<file path="src/rtl/rst_clk_seq.sv">
// rst_clk_seq: reset sequencer and per-channel tick generator.
//
// After rst (or soft_rst_req) every channel reset is held for HOLD_CYC edges.
// The channel resets are then released one at a time, STAGGER_CYC edges apart.
// Each released channel runs a divider that emits a one-cycle tick every
// max(div_cfg_i, 1) cycles.
//
// Optional build macro: SEQ_TICK_CNT_EN adds tick_cnt, a 16-bit running
// count of tick-high cycles per channel.
//
// Ports:
//   clk           single clock, rising edge
//   rst           synchronous active-high reset (highest priority)
//   soft_rst_req  restart the sequence; level sampled each edge
//   div_cfg       channel i divisor at [i*DIV_W +: DIV_W], sampled live
//   ch_rst        per-channel reset, active-high
//   tick          per-channel one-cycle tick
//   seq_done      high once all channels are released
//   state         0=HOLD, 1=RELEASE, 2=RUN
//   tick_cnt      (SEQ_TICK_CNT_EN only) channel i count at [i*16 +: 16]
module rst_clk_seq #(
  parameter int NUM_CH      = 4,
  parameter int HOLD_CYC    = 5,
  parameter int STAGGER_CYC = 2,
  parameter int DIV_W       = 8
) (
  input  logic                    clk,
  input  logic                    rst,
  input  logic                    soft_rst_req,
  input  logic [NUM_CH*DIV_W-1:0] div_cfg,
  output logic [NUM_CH-1:0]       ch_rst,
  output logic [NUM_CH-1:0]       tick,
  output logic                    seq_done,
  output logic [1:0]              state
`ifdef SEQ_TICK_CNT_EN
  ,
  output logic [NUM_CH*16-1:0]    tick_cnt
`endif
);

  localparam logic [1:0] ST_HOLD    = 2'd0;
  localparam logic [1:0] ST_RELEASE = 2'd1;
  localparam logic [1:0] ST_RUN     = 2'd2;

  localparam int HW = (HOLD_CYC > 1) ? $clog2(HOLD_CYC) : 1;
  localparam int SW = (STAGGER_CYC > 1) ? $clog2(STAGGER_CYC) : 1;
  localparam int IW = (NUM_CH > 1) ? $clog2(NUM_CH) : 1;

  localparam logic [HW-1:0] HOLD_LAST = HW'(HOLD_CYC - 1);
  localparam logic [SW-1:0] STAG_LAST = SW'(STAGGER_CYC - 1);
  localparam logic [IW-1:0] IDX_LAST  = IW'(NUM_CH - 1);

  logic                          any_rst;
  logic [HW-1:0]                 hold_cnt;
  logic [SW-1:0]                 stag_cnt;
  logic [IW-1:0]                 rel_idx;
  logic [NUM_CH-1:0][DIV_W-1:0]  div_cnt;
  logic [NUM_CH-1:0][DIV_W-1:0]  div_cnt_nxt;
  logic [NUM_CH-1:0][DIV_W-1:0]  eff_m1;
  logic [NUM_CH-1:0]             tick_nxt;

  assign any_rst = rst | soft_rst_req;

  // Sequencer. Both counters only ever reach their *_LAST value before the
  // state moves on, so they cannot overflow.
  always_ff @(posedge clk) begin
    if (any_rst) begin
      state    <= ST_HOLD;
      ch_rst   <= '1;
      seq_done <= 1'b0;
      hold_cnt <= '0;
      stag_cnt <= '0;
      rel_idx  <= '0;
    end else begin
      case (state)
        ST_HOLD: begin
          if (hold_cnt == HOLD_LAST) begin
            ch_rst[0] <= 1'b0;
            stag_cnt  <= '0;
            rel_idx   <= IW'(1);
            if (NUM_CH == 1) begin
              state    <= ST_RUN;
              seq_done <= 1'b1;
            end else begin
              state <= ST_RELEASE;
            end
          end else begin
            hold_cnt <= hold_cnt + HW'(1);
          end
        end
        ST_RELEASE: begin
          if (stag_cnt == STAG_LAST) begin
            stag_cnt <= '0;
            for (int unsigned i = 0; i < NUM_CH; i++) begin
              if (rel_idx == IW'(i)) ch_rst[i] <= 1'b0;
            end
            if (rel_idx == IDX_LAST) begin
              state    <= ST_RUN;
              seq_done <= 1'b1;
            end else begin
              rel_idx <= rel_idx + IW'(1);
            end
          end else begin
            stag_cnt <= stag_cnt + SW'(1);
          end
        end
        ST_RUN:  state <= ST_RUN;
        default: state <= ST_HOLD;
      endcase
    end
  end

  // Divider next-state. The registered ch_rst is still high on a channel's
  // release edge, so its counter starts from 0 on that edge. Using >= rather
  // than == makes a lowered divisor tick on the very next edge.
  always_comb begin
    eff_m1      = '0;
    tick_nxt    = '0;
    div_cnt_nxt = '0;
    for (int unsigned i = 0; i < NUM_CH; i++) begin
      eff_m1[i] = div_cfg[i*DIV_W +: DIV_W] -
                  ((div_cfg[i*DIV_W +: DIV_W] != '0) ? DIV_W'(1) : '0);
      if (ch_rst[i]) begin
        tick_nxt[i]    = 1'b0;
        div_cnt_nxt[i] = '0;
      end else if (div_cnt[i] >= eff_m1[i]) begin
        tick_nxt[i]    = 1'b1;
        div_cnt_nxt[i] = '0;
      end else begin
        tick_nxt[i]    = 1'b0;
        div_cnt_nxt[i] = div_cnt[i] + DIV_W'(1);
      end
    end
  end

  always_ff @(posedge clk) begin
    if (any_rst) begin
      tick    <= '0;
      div_cnt <= '0;
    end else begin
      tick    <= tick_nxt;
      div_cnt <= div_cnt_nxt;
    end
  end

`ifdef SEQ_TICK_CNT_EN
  // Counts on the same edge the tick is raised, so the field always equals
  // the number of tick-high cycles presented so far.
  logic [NUM_CH-1:0][15:0] tick_cnt_q;

  always_ff @(posedge clk) begin
    if (any_rst) begin
      tick_cnt_q <= '0;
    end else begin
      for (int unsigned i = 0; i < NUM_CH; i++) begin
        tick_cnt_q[i] <= tick_cnt_q[i] + 16'(tick_nxt[i]);
      end
    end
  end

  assign tick_cnt = tick_cnt_q;
`endif

endmodule

</file>
<file path="config.mk">
export PLATFORM = asap7
export DESIGN_NAME = rst_clk_seq
export DESIGN_NICKNAME = d
export VERILOG_FILES = /design/src/rtl/rst_clk_seq.sv
export SDC_FILE = /design/constraint.sdc
export NUM_CORES = 1
export LEC_CHECK = 0
export BUFFER_PORTS_ARGS = -buffer_cell BUFx2_ASAP7_75t_R
export CAP_MARGIN = 40
export CORE_UTILIZATION = 45
export CORNER = BC
export DETAILED_ROUTE_END_ITERATION = 10
export GPL_ROUTABILITY_DRIVEN = 1
export PLACE_DENSITY = 0.66
export SLEW_MARGIN = 5
export SYNTH_ARGS = -nofsm -noshare
export SYNTH_HDL_FRONTEND = slang
export SYNTH_SLANG_ARGS = --single-unit
</file>
<file path="constraint.sdc">
# times in ps, capacitances in fF
create_clock -name clk -period 430 [get_ports clk]
set_input_delay 43 -clock clk [delete_from_list [all_inputs] [get_ports clk]]
set_output_delay 43 -clock clk [all_outputs]
set_load 5 [all_outputs]
</file>
<file path="asap7_excerpts/config.mk">
# Some lines of asap7/config.mk
# A value set with ?= is a default, which the design's own settings replace.
export DONT_USE_CELLS          = *x1p*_ASAP7* *xp*_ASAP7*
export DONT_USE_CELLS          += SDF* ICG*
export PLACE_DENSITY ?= 0.60
export MIN_ROUTING_LAYER       ?= M2
export MIN_CLK_ROUTING_LAYER   ?= M4
export MAX_ROUTING_LAYER       ?= M7
</file>
<file path="asap7_excerpts/tech.lef">
# Some lines of asap7/lef/asap7_tech_1x_201209.lef
LAYER M1
  TYPE ROUTING ;
  DIRECTION VERTICAL ;
  PITCH 0.036 ;
  WIDTH 0.018 ;
END M1
LAYER M2
  TYPE ROUTING ;
  DIRECTION HORIZONTAL ;
  WIDTH 0.018 ;
  PITCH 0.045 0.036 ;
END M2
LAYER M3
  TYPE ROUTING ;
  DIRECTION VERTICAL ;
  PITCH 0.036 ;
  WIDTH 0.018 ;
END M3
LAYER M4
  TYPE ROUTING ;
  DIRECTION HORIZONTAL ;
  PITCH 0.048 ;
  WIDTH 0.024 ;
END M4
LAYER M5
  TYPE ROUTING ;
  DIRECTION VERTICAL ;
  PITCH 0.048 ;
  WIDTH 0.024 ;
END M5
LAYER M6
  TYPE ROUTING ;
  DIRECTION HORIZONTAL ;
  PITCH 0.064 ;
  WIDTH 0.032 ;
END M6
LAYER M7
  TYPE ROUTING ;
  DIRECTION VERTICAL ;
  PITCH 0.064 ;
  WIDTH 0.032 ;
  TYPE ROUTING ;
  DIRECTION VERTICAL ;
END M7
# Some lines of asap7/lef/asap7sc7p5t_28_R_1x_220121a.lef
SITE asap7sc7p5t
  CLASS CORE ;
  SIZE 0.054 BY 0.270 ;
END asap7sc7p5t
</file>
<file path="asap7_excerpts/setRC.tcl">
# Some lines of asap7/setRC.tcl
# Resistance in kohm and capacitance in fF, per um of wire. Final timing uses extracted values instead.
set_layer_rc -layer M2 -resistance 4.62311E-02 -capacitance 1.84542E-01
set_layer_rc -layer M3 -resistance 3.63251E-02 -capacitance 1.53955E-01
set_layer_rc -layer M4 -resistance 2.03083E-02 -capacitance 1.89434E-01
set_layer_rc -layer M5 -resistance 1.93005E-02 -capacitance 1.71593E-01
set_layer_rc -layer M6 -resistance 1.18619E-02 -capacitance 1.76146E-01
set_layer_rc -layer M7 -resistance 1.25311E-02 -capacitance 1.47030E-01
set_wire_rc -signal -resistance 3.23151E-02 -capacitance 1.73323E-01
set_wire_rc -clock -resistance 5.13971E-02 -capacitance 1.44549E-01
</file>
<file path="asap7_excerpts/cells.lib">
/* An excerpt, not the whole library; the values are those that the flow read. Cells: for some kinds
   of gate, the type with the most instances after synthesis of the first run. Some cells of the
   worst setup path after layout of the first run are included. Some of that path's arcs have their
   delay table, with only the index points near the path's slews and loads. Of an arc's conditions,
   only those that set its delay on the path are kept. Further tables are examples, with their first
   few index points only. Units and nominal conditions, the same in each file, are given once. Other
   cells, attributes and tables are omitted. */
/* asap7/lib/NLDM/asap7sc7p5t_AO_RVT_FF_nldm_211120.lib.gz */
library (asap7sc7p5t_AO_RVT_FF_nldm_211120) {
  delay_model : table_lookup;
  capacitive_load_unit (1,ff);
  leakage_power_unit : "1pW";
  time_unit : "1ps";
  voltage_unit : "1V";
  nom_temperature : 0;
  nom_voltage : 0.77;
  operating_conditions (PVT_0P77V_0C) {
    process : 1;
    temperature : 0;
    voltage : 0.77;
  }
  lu_table_template (delay_template_7x7_x1) {
    variable_1 : input_net_transition;
    variable_2 : total_output_net_capacitance;
  }
  cell (AO21x1_ASAP7_75t_R) {
    area : 0.08748;
    pin (Y) {
      direction : output;
      function : "(A1 * A2) + (B)";
      max_capacitance : 46.08;
      timing () {
        related_pin : "A1";
        timing_sense : positive_unate;
        timing_type : combinational;
        cell_fall (delay_template_7x7_x1) {
          index_1 ("5, 10, 20");
          index_2 ("0.72, 1.44");
          values ( \
            "14.2571, 16.4411", \
            "15.7496, 17.9323", \
            "18.6259, 20.8265" \
          );
        }
      }
    }
    pin (A1) {
      direction : input;
      capacitance : 0.620008;
    }
    pin (A2) {
      direction : input;
      capacitance : 0.634173;
    }
    pin (B) {
      direction : input;
      capacitance : 0.634463;
    }
  }
}
/* asap7/lib/NLDM/asap7sc7p5t_INVBUF_RVT_FF_nldm_220122.lib.gz */
library (asap7sc7p5t_INVBUF_RVT_FF_nldm_211120) {
  cell (INVx1_ASAP7_75t_R) {
    area : 0.04374;
    leakage_power () {
      value : 32.6162;
    }
    pin (Y) {
      direction : output;
      function : "!A";
      max_capacitance : 46.08;
    }
    pin (A) {
      direction : input;
      capacitance : 0.683716;
    }
  }
}
/* asap7/lib/NLDM/asap7sc7p5t_OA_RVT_FF_nldm_211120.lib.gz */
library (asap7sc7p5t_OA_RVT_FF_nldm_211120) {
  lu_table_template (delay_template_7x7_x1) {
    variable_1 : input_net_transition;
    variable_2 : total_output_net_capacitance;
  }
  cell (OA211x2_ASAP7_75t_R) {
    area : 0.11664;
    pin (Y) {
      direction : output;
      function : "(A1 * B * C) + (A2 * B * C)";
      max_capacitance : 92.16;
      timing () {
        related_pin : "B";
        timing_sense : positive_unate;
        timing_type : combinational;
        when : "(A1 * A2 * C)";
        cell_fall (delay_template_7x7_x1) {
          index_1 ("5, 10, 20");
          index_2 ("1.44, 2.88");
          values ( \
            "25.5709, 28.4498", \
            "27.1545, 30.0301", \
            "30.2822, 33.1619" \
          );
        }
      }
    }
    pin (A1) {
      direction : input;
      capacitance : 0.541166;
    }
    pin (A2) {
      direction : input;
      capacitance : 0.570419;
    }
    pin (B) {
      direction : input;
      capacitance : 0.437017;
    }
    pin (C) {
      direction : input;
      capacitance : 0.447261;
    }
  }
  cell (OAI21x1_ASAP7_75t_R) {
    area : 0.11664;
    leakage_power () {
      value : 91.5746;
    }
    pin (Y) {
      direction : output;
      function : "(!A1 * !A2) + (!B)";
      max_capacitance : 46.08;
    }
    pin (A1) {
      direction : input;
      capacitance : 1.23921;
    }
    pin (A2) {
      direction : input;
      capacitance : 1.07892;
    }
    pin (B) {
      direction : input;
      capacitance : 1.37889;
    }
  }
}
/* asap7/lib/NLDM/asap7sc7p5t_SIMPLE_RVT_FF_nldm_211120.lib.gz */
library (asap7sc7p5t_SIMPLE_RVT_FF_nldm_250407) {
  lu_table_template (delay_template_7x7) {
    variable_1 : input_net_transition;
    variable_2 : total_output_net_capacitance;
  }
  cell (AND4x1_ASAP7_75t_R) {
    area : 0.10206;
    pin (Y) {
      direction : output;
      function : "(A * B * C * D)";
      max_capacitance : 46.08;
      timing () {
        related_pin : "D";
        timing_sense : positive_unate;
        timing_type : combinational;
        cell_fall (delay_template_7x7) {
          index_1 ("5, 10");
          index_2 ("0.72, 1.44");
          values ( \
            "11.9384, 13.9406", \
            "13.6485, 15.6408" \
          );
        }
      }
    }
    pin (A) {
      direction : input;
      capacitance : 0.65759;
    }
    pin (B) {
      direction : input;
      capacitance : 0.613859;
    }
    pin (C) {
      direction : input;
      capacitance : 0.612111;
    }
    pin (D) {
      direction : input;
      capacitance : 0.630056;
    }
  }
  cell (OR3x1_ASAP7_75t_R) {
    area : 0.08748;
    cell_leakage_power : 72.8067;
    leakage_power () {
      value : 72.8067;
    }
    pin (Y) {
      direction : output;
      function : "(A) + (B) + (C)";
      max_capacitance : 46.08;
    }
    pin (A) {
      direction : input;
      capacitance : 0.653695;
    }
    pin (B) {
      direction : input;
      capacitance : 0.613187;
    }
    pin (C) {
      direction : input;
      capacitance : 0.646268;
    }
  }
  cell (XOR2x2_ASAP7_75t_R) {
    area : 0.16038;
    cell_leakage_power : 157.72;
    leakage_power () {
      value : 157.72;
    }
    pin (Y) {
      direction : output;
      function : "(A * !B) + (!A * B)";
      max_capacitance : 92.16;
    }
    pin (A) {
      direction : input;
      capacitance : 0.995826;
    }
    pin (B) {
      direction : input;
      capacitance : 1.08174;
    }
  }
}
/* asap7/lib/NLDM/asap7sc7p5t_SEQ_RVT_FF_nldm_220123.lib */
library (asap7sc7p5t_SEQ_RVT_FF_nldm_220123) {
  lu_table_template (delay_template_7x7) {
    variable_1 : input_net_transition;
    variable_2 : total_output_net_capacitance;
  }
  power_lut_template (passive_power_template_7x1) {
    variable_1 : input_transition_time;
  }
  cell (DFFHQNx1_ASAP7_75t_R) {
    area : 0.2916;
    leakage_power () {
      value : 150.698;
    }
    pin (QN) {
      direction : output;
      function : "IQN";
      max_capacitance : 46.08;
      timing () {
        related_pin : "CLK";
        timing_sense : non_unate;
        timing_type : rising_edge;
        cell_fall (delay_template_7x7) {
          index_1 ("10, 20, 40, 80");
          index_2 ("2.88, 5.76, 11.52");
          values ( \
            "43.095, 51.954, 66.7169", \
            "45.8049, 54.6668, 69.46", \
            "49.7248, 58.5865, 73.3693", \
            "54.8955, 63.7651, 78.5317" \
          );
        }
      }
    }
    pin (CLK) {
      direction : input;
      capacitance : 0.52201;
      internal_power () {
        when : "(!D * !QN)";
        fall_power (passive_power_template_7x1) {
          index_1 ("5, 10, 20");
          values ( \
            "0.729938, 0.724046, 0.718802" \
          );
        }
      }
    }
    pin (D) {
      direction : input;
      capacitance : 0.62135;
    }
    ff (IQN,IQNN) {
      clocked_on : "CLK";
      next_state : "!D";
    }
  }
}
</file>
== After elaboration in Yosys (flattened, before gate mapping) ==
Index checks and enable logic that the tools add are counted.

* Register bits: 49
* Input port bits: 35

* Order comparisons: 4
* Add/subtract/negate cells: 11
* Reduce and logical (&&, ||, !) cells: 23
* Muxes and demuxes: 21
* Bitwise gates (word level): 2
* Equality and inequality tests: 11

{| class="wikitable"
|+ Operator list
! kind !! count
|-
| $add 8x1->8 const B || 4
|-
| $ge 8x8->1 || 4
|-
| $reduce_bool 8->1 || 4
|-
| $sub 8x1->8 || 4
|-
| $mux 1 || 12
|-
| $reduce_and 3->1 || 4
|-
| $reduce_or 3->1 || 4
|-
| $mux 2 || 5
|-
| $ne 2x2->1 const B || 5
|-
| $reduce_and 4->1 || 2
|-
| $reduce_or 2->1 || 4
|-
| $eq 2x2->1 const B || 3
|-
| $pmux 2 s3 || 1
|-
| $eq 2x1->1 const B || 2
|-
| $logic_not 2->1 || 2
|-
| $pmux 1 s2 || 2
|-
| $pmux 2 s2 || 1
|-
| $reduce_and 2->1 || 2
|-
| $add 3x1->3 const B || 1
|-
| $eq 3x3->1 const B || 1
|-
| $add 2x1->2 const B || 1
|-
| $reduce_bool 2->1 || 1
|-
| $add 1x1->1 const B || 1
|-
| $not 1->1 || 1
|-
| $or 1x1->1 || 1
|}

== Longest topological paths before layout ==
Gate-level depths: netlist of the first run.

* Word-level depth: 5
* Gate-level depth with buffers: 9
* Mapped depth without buffers: 7

== Worst setup path after synthesis of the first run ==
Ideal clock, no wire load.

* Path type: input to register
* Start: input port div_cfg[9]
* End: register div_cnt[10] (netlist name)
* Stages on the path: 8
* Setup time: 14.9 ps
* Setup slack: 184.7 ps
* Arrival: 230.4 ps
* Data required time: 415.1 ps
* Path through: BUFx6f -> OR5x1 -> OR3x2 -> NAND2x2 -> AO221x1 -> AO211x2 -> AO31x2 -> AND5x1

* Word-level cells in the longest chain between the ends: 5

{| class="wikitable"
|+ RTL lines
! what !! line !! RTL
|-
| from (decl) || 30 || <nowiki>input logic [NUM_CH*DIV_W-1:0] div_cfg,</nowiki>
|-
| $reduce_bool 8->1 || 122 || <nowiki>((div_cfg[i*DIV_W +: DIV_W] != '0) ? DIV_W'(1) : '0);</nowiki>
|-
| $mux 1 || 122 ||
|-
| $sub 8x1->8 * || 121 || <nowiki>eff_m1[i] = div_cfg[i*DIV_W +: DIV_W] -</nowiki>
|-
| $ge 8x8->1 * || 126 || <nowiki>end else if (div_cnt[i] >= eff_m1[i]) begin</nowiki>
|-
| $reduce_or 3->1 (no line) * || - ||
|-
| to (signal assigned) || 142 || <nowiki>div_cnt <= div_cnt_nxt;</nowiki>
|-
| to (decl) || 57 || <nowiki>logic [NUM_CH-1:0][DIV_W-1:0] div_cnt;</nowiki>
|}

Every way passes the cells marked *; elsewhere a longest branch is shown, timed or not.
A chain may end at the register's enable or synchronous reset.

== Worst setup path in the final report of the first run ==
* Start: register div_cnt[6] (netlist name)
* End: register div_cnt[1] (netlist name)

* Word-level cells in the longest chain between the ends: 2

{| class="wikitable"
|+ RTL lines
! what !! line
|-
| $ge 8x8->1 || 126
|-
| $reduce_or 3->1 (no line) || -
|}

No other way between the ends.

== Use of the excerpt's cells after synthesis of the first run ==
{| class="wikitable"
|+ Cells by type
! cell !! count !! total area (um2)
|-
| DFFHQNx1 || 49 || 14.288
|-
| INVx1 || 31 || 1.356
|-
| OR3x1 || 25 || 2.187
|-
| OAI21x1 || 22 || 2.566
|-
| XOR2x2 || 20 || 3.208
|-
| AO21x1 || 20 || 1.750
|-
| OA211x2 || 14 || 1.633
|-
| AND4x1 || 10 || 1.021
|-
| types not in the excerpt (31) || 165 || 19.391
|-
| total || 356 || 47.400
|}

== Worst setup path after layout of the first run, arc by arc ==
With extracted wires. A load is pins plus wire; the timer also models wire resistance, so a delay can differ from the table's value at that load.

* Path type: register to register
* Launch clock arrival: 42.3 ps

{| class="wikitable"
|+ Arc by arc
! cell !! pins !! edge in and out !! input wire delay (ps) !! input slew (ps) !! output load (fF) !! arc delay (ps)
|-
| DFFHQNx1 || CLK -> QN || rise -> fall || 0.0 || 34.5 || 6.49 || 59.1
|-
| OR2x2 || A -> Y || fall -> fall || 0.6 || 43.2 || 2.01 || 24.8
|-
| AO21x1 || A1 -> Y || fall -> fall || 0.2 || 10.3 || 0.53 || 15.3
|-
| OA211x2 || B -> Y || fall -> fall || 0.0 || 6.4 || 0.50 || 24.1
|-
| OA211x2 || B -> Y || fall -> fall || 0.0 || 8.8 || 0.91 || 25.7
|-
| AND4x1 || D -> Y || fall -> fall || 0.1 || 9.7 || 1.34 || 15.2
|-
| AOI21x1 || A1 -> Y || fall -> rise || 0.1 || 9.4 || 7.88 || 25.9
|-
| AND3x1 || A -> Y || rise -> rise || 1.9 || 52.8 || 0.84 || 25.2
|}

* Arrival: 260.6 ps
* Data required time: 462.9 ps
* Setup slack: 202.3 ps

==> out/qor.yml, run 1 <==
status: "completed"
ctsResizeCount: 0
power_frac_comb_pct: 13.5
grt_start_max_net_pins: 35
final_cell_mix: "BUFx2 (51), DFFHQNx1 (49), INVx1 (31)"
io_pins: 46
die_w_um: 12.3
cp_slowest_stage_delay_ps: 59
rsz0062_at_grt: "false"
fin_nets: 428
busiest_layer: "M2"
async_reset_ff_share_pct: 0
setup_viol: 0
dp.cells: 459
yosys.area.top_type_share_pct: 30.1
synthesis.nets: 391
synth-compound-area-share_pct: 26.5
clk_pin_slew_worst_paths_ps: 35
htree_levels: 2
cts_tree: "done"
grtUsagem3_pct: 12.9
ys_seq_area_share_pct: 30.1
synth_comb_area_leader: "simple AND/OR/NAND/NOR gates"
cellInternalPower_uw: 276
cp_max_fo: 9
portBuffers: 45
wl_m3_um: 371
slowest_stage: "DFFHQNx1"
start_kind: "register"
power_density_nw_per_um2: 6780
ant_nets: 0
cts_made_buffers: 5
syn_to_final_growth_pct: 11.8
ys_top_cells_by_area: "DFFHQNx1 (30%), XOR2x2 (6.8%), OAI21x1 (5.4%)"
stdcell_count: 468
die_y_um: 12.3
synth_area_sq_um: 47.4
wire_per_inst_um: 1.61
switching_share_pct: 23.2
initial_core_util_pct: 46.5
core-area_sq_um: 102
tightest_slew_ps: 69.3
ys_types: 39
syn_inst: 356
ys_ff_latch: 49
yosysWarnings: 1
rows: 37
finalSetupTns_ps: 0
path_delay_family: "compound AO/OA/AOI/OAI gates"
routed_wl_um: 752
path_buf_inv: 0
drive_above_1_share_pct: 41.4
die-area_sq_um: 150
hpwl_um: 580
fmax_mhz: 4390
overflow: 0
slew_viol_final: 0
crit_top_cell: "OA211x2"
path_cells: "OR2x2 -> AO21x1 -> OA211x2 -> OA211x2 -> AND4x1 -> AOI21x1 -> AND3x1"
cts_setup_buffers: 0
finalHoldViolCount: 0
viasPerCell: 7.13
cp.arrival_ps: 261
period_needed_ps: 228
wl_m2_um: 305
clk_latency_ps: 43
seqPwrFrac_pct: 47.7
cts-root-buf: "BUFx2"
skew_ps: 4.42
leakagePower_nw: 32.2
end_kind: "register"
num_vias: 3335
ir_drop_v: 0.00269
fin_crit_sh_pct: 53.0
synth-xor-area-share_pct: 8.49
route.m4.wl_um: 40
cts_sinks: 49
synth_adder_area_share_pct: 0.831
track_usage_pct: 6.24
critPathKind: "register to register"
antenna_cells: 0
relSlewSlack_pct: 78.3
hold_class: "primary input to register"
first_global_vias: 3300
hold_ws_ps: 30.4
synthSimpleGateAreaFrac_pct: 28.2
synth_top_area_cell: "DFFHQNx1"
drtIter0Drc: 60
post-route-util_pct: 52.0
p_clk_share_pct: 38.7
final_area_sq_um: 53.0
final_common_cell: "BUFx2"
drc_errors: 0
hold_buffers: 0
use_m4_pct: 1.82
gp_congestion: 0.502
drv_cap: 0
synth_flop_cell: "DFFHQNx1"
placed_area_sq_um: 51.5
required_ps: 463
grt_pass1_wl_um: 1310
p_switching_uw: 83.3
dr.pass1.iters: 4
avgSynthCellArea_sq_um: 0.133
use_m2_pct: 13.7
cts_buffer_depth: 2
## registers in the layout (all words and copies together) (netlist names)
| name | flops |
|---|---|
| stag_cnt | 1 |
| tick | 4 |
| rel_idx | 2 |
| state | 2 |
| div_cnt | 32 |
| seq_done | 1 |
| hold_cnt | 3 |
| ch_rst | 4 |
## final cells by class
| cell class | count | area (sq um) |
|---|---|---|
| Multi-Input combinational cell | 260 | 30.4 |
| Clock buffer | 8 | 1.31 |
| Timing Repair Buffer | 46 | 3.51 |
| Tap cell | 74 | 2.16 |
| Inverter | 31 | 1.36 |
| Sequential cell | 49 | 14.3 |
| Fill cell | 541 | 49.0 |
## power by group through the flow
stage                     sequential, mW  clock [mW]  combinational, mW
after floorplan                    0.178           0             0.0350
after global placement             0.178           0             0.0474
after detailed placement           0.178           0             0.0477
after CTS                          0.172       0.141             0.0478
after global routing               0.172       0.145             0.0509
final                              0.172       0.139             0.0486
## tightest hold or removal path, cell delays in order
cell	delay, ps
BUFx2	11
OR2x2	21
NOR2x1	11
## cells in the mapped netlist (9+ instances only)
cell,instances
OR2x2,9
OR3x1,25
OA211x2,14
XOR2x2,20
AND4x1,10
AO21x1,20
INVx1,31
OA21x2,22
AND3x1,9
OAI21x1,22
NOR3x1,10
AND4x2,10
NOR2x1,9
OR4x1,10
BUFx2,13
DFFHQNx1,49
NAND2x1,12
## cells by family (layout without fill, tap and decap cells)
kind of cell,after synthesis,in the layout
buffers and inverters,47,85
DFF,49,49
xor gates and xnor gates,25,25
AOI/OAI and AO/OA,105,105
adders and majority gates,3,3
and+or+nand+nor,127,127
## final timing paths
kind,from,endpoint,slack (ps),cells past startpoint
worst min-delay path,soft_rst_req,hold_cnt[0],30,3
worst min register to register,seq_done,seq_done,47,2
worst max-delay path,div_cnt[6],div_cnt[1],202,7
worst max register to register,div_cnt[6],div_cnt[1],202,7
## metrics by stage
step	setup slack (ps)	total power, mW
after floorplan	185	0.213
after global placement	171	0.226
after detailed placement	167	0.226
after CTS	204	0.360
after global routing	195	0.368
final	202	0.359
## routing by layer
layer,vias to the layer above,part of all wire [%]
M7,-,0
M6,0,0
M5,0,4.7
M4,42,5.3
M3,131,49
M2,1776,41
M1,1386,-
(Power assumes the default switching activity.)
==> run 2, diff against run 1 <==
ABC_AREA = 1   (was default)
PLACE_DENSITY = 0.65   (was 0.66)
clock period = 210 ps   (was 430 ps; I/O delays follow)
==> run 2 against run 1 <==
Compared with the run above:
- combinational power increased to 3.2 times the previous value
- setup slack got worse by 190 ps
- core utilization increased by 4.7 points
- synthesized cell count increased by 40%
- via count increased by 19%
- die area increased by 20%
- critical endpoint is now div_cnt[17]
- largest cell class unchanged
==> out/qor.yml, run 2 <==
status: "completed"  # unchanged
yosys.area.top_type_share_pct: 24.3  # was 30.1%
hold_buffers: 0  # unchanged
hold_ws_ps: 18.1  # was 30.4 ps
core-area_sq_um: 126  # was 102 sq um
synth_top_area_cell: "DFFHQNx1"  # unchanged
skew_ps: 2.63  # was 4.42 ps
synth_flop_cell: "DFFHQNx1"  # unchanged
grt_start_max_net_pins: 17  # was 35
setup_viol: 0  # unchanged
syn_to_final_growth_pct: 21.2  # was 11.8%
period_needed_ps: 199  # was 228 ps
largest_reg_flops: 32  # unchanged
ys_types: 30  # was 39
routed_wl_um: 855  # was 752 um
avgSynthCellArea_sq_um: 0.118  # was 0.133 sq um
ant_nets: 0  # unchanged
hold_class: "primary input to register"  # unchanged
cp.arrival_ps: 232  # was 261 ps
die_y_um: 13.4  # was 12.3 um
ys_top_cells_by_area: "DFFHQNx1 (24%), NOR3x1 (11%), NOR2x1 (11%)"  # was DFFHQNx1 (30%), XOR2x2 (6.8%), OAI21x1 (5.4%)
portBuffers: 45  # unchanged
initial_core_util_pct: 46.7  # was 46.5%
total_power_uw: 783  # was 359 uW
async_reset_ff_share_pct: 0  # unchanged
track_usage_pct: 6.18  # was 6.24%
dr.pass1.iters: 2  # was 4
drtIter0Drc: 64  # was 60
rsz0062_at_grt: "false"  # unchanged
cts_setup_buffers: 0  # unchanged
gp_congestion: 0.510  # was 0.502
cts_sinks: 49  # unchanged
overflow: 0  # unchanged
cp_max_fo: 8  # was 9
num_vias: 3985  # was 3,335
final_common_cell: "INVx1"  # was BUFx2
required_ps: 243  # was 463 ps
cts_tree: "done"  # unchanged
io_pins: 46  # unchanged
relSlewSlack_pct: 71.4  # was 78.3%
syn_inst: 498  # was 356
synth_most_common_cell: "INVx1"  # was DFFHQNx1
antenna_cells: 0  # unchanged
critPathKind: "register to register"  # unchanged
drive_above_1_share_pct: 33.5  # was 41.4%
die-area_sq_um: 180  # was 150 sq um
die_w_um: 13.4  # was 12.3 um
end_kind: "register"  # unchanged
finalHoldViolCount: 0  # unchanged
rows: 41  # was 37
fin_nets: 640  # was 428
cts-root-buf: "BUFx4"  # was BUFx2
ctsResizeCount: 0  # unchanged
clk_latency_ps: 43  # about the same
wire_per_inst_um: 1.24  # was 1.61 um
fmax_mhz: 5020  # was 4390 MHz
htree_levels: 2  # unchanged
synth_area_sq_um: 58.7  # was 47.4 sq um
leakagePower_nw: 44.6  # was 32.2 nW
viasPerCell: 5.79  # was 7.13
cts_made_buffers: 5  # unchanged
yosysWarnings: 1  # unchanged
fin_crit_sh_pct: 94.8  # was 53.0%
hpwl_um: 761  # was 580 um
first_global_vias: 4011  # was 3,300
synthesis.nets: 533  # was 391
reg_top3: "div_cnt x32, ch_rst x4, tick x4"  # unchanged
ys_seq_area_share_pct: 24.3  # was 30.1%
drc_errors: 0  # unchanged
slew_viol_final: 0  # unchanged
largest_register: "div_cnt"  # unchanged
final_cell_mix: "INVx1 (90), NOR2x1 (73), BUFx3 (61)"  # was BUFx2 (51), DFFHQNx1 (49), INVx1 (31)
start_kind: "register"  # unchanged
netlist_top_cells_count: "INVx1 (93), NOR2x1 (75), NAND2x1 (50), DFFHQNx1 (49), NOR3x1 (42)"  # was DFFHQNx1 (49), INVx1 (31), OR3x1 (25), OA21x2 (22), OAI21x1 (22)
ir_drop_v: 0.00428  # was 0.00269 V
drv_cap: 0  # unchanged
tightest_slew_ps: 91.5  # was 69.3 ps
grt_pass1_wl_um: 1540  # was 1310 um
cts_buffer_depth: 2  # unchanged
clk_pin_slew_worst_paths_ps: 21  # was 35 ps
power_density_nw_per_um2: 11000  # was 6780 nW/um^2
ys_ff_latch: 49  # unchanged
==> run 2: logic make-up after synthesis <==
logic type                share of synthesized area, %
AOI/OAI and AO/OA                                 18.0
DFF                                               24.3
buffers and inverters                             9.44
xor gates and xnor gates                          8.47
and+or+nand+nor                                   39.8
==> run 2: metrics by stage <==
stage	TNS [ps]	setup slack, ps	instance area [sq um]	util [%]	instances
after floorplan	-89.4	-16.5	59.7	-	498
after global placement	-202	-10.3	69.8	55.6	680
after detailed placement	-256	-11.0	69.8	55.6	680
after CTS	0	10.5	71.1	56.6	688
after global routing	0	5.27	71.1	56.6	688
final	0	10.9	71.1	56.6	688
==> run 2: path summary, 6_finish.rpt <==
kind            endpoint  slack [ps]         start  depth (start not counted)
min reg2reg     state[1]          46      state[1]                          1
max          div_cnt[17]          11   div_cnt[16]                         11
max reg2reg  div_cnt[17]          11   div_cnt[16]                         11
min            ch_rst[3]          18  soft_rst_req                          3
==> run 2: cell type report <==
| type | instances | area [sq um] |
|---|---|---|
| multi-input cells | 341 | 39.2 |
| repair buffers | 113 | 9.64 |
| clock buffers | 7 | 1.18 |
| inverters | 95 | 4.26 |
| flip-flops and latches | 49 | 14.3 |
| clock inverters | 1 | 0.117 |
| well taps | 82 | 2.39 |
| fillers | 705 | 54.4 |
==> run 2: layer usage <==
metal | part of all wire, % | global-route usage, % | wire length (um) | up-vias
M1 | - | - | - | 1775
M2 | 43 | 14.0 | 366 | 2082
M3 | 49 | 12.9 | 419 | 89
M4 | 3.5 | 1.35 | 30 | 39
M5 | 4.4 | 1.81 | 38 | 0
M6 | 0 | 0 | 0 | 0
M7 | 0 | 0 | 0 | -
==> run 2: power by group <==
part	total (mW)	switching [mW]	internal (mW)
Clock	0.278	0.121	0.157
Combinational	0.154	0.0843	0.0699
Sequential	0.351	0.00110	0.350
==> run 2: worst max-delay path, cell delays in order, from the launching register on <==
cell and delay [ps]:
DFFHQNx1 47, INVx1 14, OA21x2 19, OA21x2 17
NOR2x1 8, NOR2x1 8, NOR2x1 10, NOR2x1 10
NAND2x1 11, OAI21x1 11, BUFx6f 21, NOR3x1 9
==> run 3, diff against run 2 <==
CORE_UTILIZATION = 50   (was 45)
CTS_BUF_LIST = BUFx8_ASAP7_75t_R   (was default)
CTS_CLUSTER_DIAMETER = 20   (was default)
PLACE_DENSITY = 0.71   (was 0.65)
==> run 3 against run 2 <==
Compared with the run above:
- global-route usage up 0.70 points
- sequential share of layout area grew 0.30 points
- clock power shrank 17%
- sequential cell count unchanged
- non-clock buffer count down 5
- final cell count shrank 1.3%
- critical path depth stayed put
- setup slack better by 1.5 ps
- first-iteration DRC count is 25% lower
==> out/qor.yml, run 3 (synthesized netlist as in run 2, its figures left out) <==
fin_crit_sh_pct: 94.1  # was 94.8%
cp_slowest_stage_delay_ps: 45  # was 47 ps
hpwl_um: 761  # about the same
reg_top3: "div_cnt x32, ch_rst x4, tick x4"  # unchanged
required_ps: 235  # was 243 ps
path_buf_inv: 2  # unchanged
final_common_cell: "INVx1"  # unchanged
rows: 39  # was 41
portBuffers: 45  # unchanged
drive_above_1_share_pct: 32.6  # was 33.5%
ant_nets: 0  # unchanged
die_y_um: 12.8  # was 13.4 um
final_area_sq_um: 70.1  # was 71.1 sq um
drtIter0Drc: 48  # was 64
ir_drop_v: 0.00527  # was 0.00428 V
cp_max_fo: 8  # unchanged
path_cells: "INVx1 -> OA21x2 -> OA21x2 -> NOR2x1 -> NOR2x1 -> NOR2x1 -> NOR2x1 -> NAND2x1 -> OAI21x1 -> BUFx6f -> NOR3x1"  # unchanged
hold_buffers: 0  # unchanged
status: "completed"  # unchanged
relSlewSlack_pct: 71.6  # was 71.4%
gp_congestion: 0.517  # was 0.510
viasPerCell: 5.82  # was 5.79
first_global_vias: 4096  # was 4,011
crit_top_cell: "NOR2x1"  # unchanged
fin_nets: 635  # was 640
cts_buffer_depth: 2  # unchanged
start_kind: "register"  # unchanged
highest_layer: "M5"  # unchanged
cts_sinks: 49  # unchanged
wl_m3_um: 425  # was 419 um
finalHoldViolCount: 0  # unchanged
r2r_cells: 11  # unchanged
clk_pin_slew_worst_paths_ps: 14  # was 21 ps
setup_viol: 0  # unchanged
routed_wl_um: 866  # was 855 um
core-area_sq_um: 114  # was 126 sq um
skew_ps: 2.02  # was 2.63 ps
tightest_slew_ps: 90.9  # was 91.5 ps
final_cell_mix: "INVx1 (92), NOR2x1 (73), BUFx3 (60)"  # was INVx1 (90), NOR2x1 (73), BUFx3 (61)
clk_latency_ps: 37  # was 43 ps
leakagePower_nw: 43.5  # was 44.6 nW
drv_cap: 0  # unchanged
fin_ws_ps: 12.5  # was 10.9 ps
dp_slack_ps: -11.0  # about the same
min_from: "soft_rst_req"  # unchanged
largest_register: "div_cnt"  # unchanged
dp.cells: 671  # was 680
stdcell_count: 679  # was 688
ctsResizeCount: 0  # unchanged
grt_pass1_wl_um: 1580  # was 1540 um
initial_core_util_pct: 51.6  # was 46.7%
track_usage_pct: 6.88  # was 6.18%
rsz0062_at_grt: "false"  # unchanged
syn_to_final_growth_pct: 19.4  # was 21.2%
path_delay_family: "simple AND/OR/NAND/NOR gates"  # unchanged
finalSetupTns_ps: 0  # unchanged
antenna_cells: 0  # unchanged
reg2reg_to: "div_cnt[22]"  # was div_cnt[17]
cts-root-buf: "BUFx8"  # was BUFx4
end_kind: "register"  # unchanged
rr_startpoint: "div_cnt[16]"  # unchanged
largest_reg_flops: 32  # unchanged
power_density_nw_per_um2: 10500  # was 11,000 nW/um^2
htree_levels: 2  # unchanged
slowest_stage: "DFFHQNx1"  # unchanged
cts_tree: "done"  # unchanged
io_pins: 46  # unchanged
route.m4.wl_um: 41  # was 30 um
overflow: 0  # unchanged
hold_depth: 3  # unchanged
wire_per_inst_um: 1.28  # was 1.24 um
critPathKind: "register to register"  # unchanged
wl_m2_um: 371  # was 366 um
die_w_um: 12.8  # was 13.4 um
drc_errors: 0  # unchanged
num_vias: 3952  # was 3,985
die-area_sq_um: 165  # was 180 sq um
hold_end: "hold_cnt[1]"  # was ch_rst[3]
grt_start_max_net_pins: 15  # was 17
dr.pass1.iters: 2  # unchanged
placed_area_sq_um: 69.0  # was 69.8 sq um
slew_viol_final: 0  # unchanged
fmax_mhz: 5060  # was 5020 MHz
hold_ws_ps: 13.2  # was 18.1 ps
r2r_slack_ps: 12  # was 11 ps
cts_setup_buffers: 0  # unchanged
cp.arrival_ps: 223  # was 232 ps
hold_class: "primary input to register"  # unchanged
period_needed_ps: 198  # was 199 ps
cts_made_buffers: 5  # unchanged
[run 3: cell count changes in the layout (fill, tap and decap cells not counted), sizes merged]
cell  delta
BUF      -7
INV      +2
[run 3: per-layer routing]
layer	vias up	GRT usage [%]
M3	99	14.5
M2	2051	15.6
M1	1765	-
M4	37	1.53
M6	0	0
M7	-	0
M5	0	1.63
[run 3: worst max path at each step]
stage,start,to,slack (ps),depth (start not counted)
floorplan,div_cfg[22],tick[2],-16,14
global placement,div_cfg[19],div_cnt[16],-9,14
detailed placement,div_cfg[19],div_cnt[16],-11,14
CTS,div_cnt[16],div_cnt[22],13,11
global route,div_cnt[16],div_cnt[17],5,11
finish,div_cnt[16],div_cnt[22],12,11
[run 3: worst min-delay path: stages]
cell and delay, ps:
BUFx2 10, NOR2x1 15, AND3x1 16
[run 3: layout make-up]
class,instances,area [sq um]
fillers,666,43.7
multi-input cells,341,39.2
well taps,78,2.27
inverters,95,4.26
flip-flops and latches,49,14.3
clock inverters,3,0.175
clock buffers,5,0.875
repair buffers,108,8.97
[run 3: stage by stage]
step | total power, mW | utilization [%]
floorplan | 0.469 | -
global placement | 0.515 | 60.7
detailed placement | 0.516 | 60.7
CTS | 0.740 | 61.6
global route | 0.754 | 61.6
finish | 0.735 | 61.6
[run 3: where the power goes]
| part | leakage, nW | internal, mW | total, mW | switching, mW |
|---|---|---|---|---|
| logic | 34.7 | 0.0666 | 0.150 | 0.0834 |
| clock network | 0.859 | 0.113 | 0.231 | 0.118 |
| registers | 7.92 | 0.352 | 0.353 | 0.00109 |
| total | 43.5 | 0.532 | 0.735 | 0.202 |
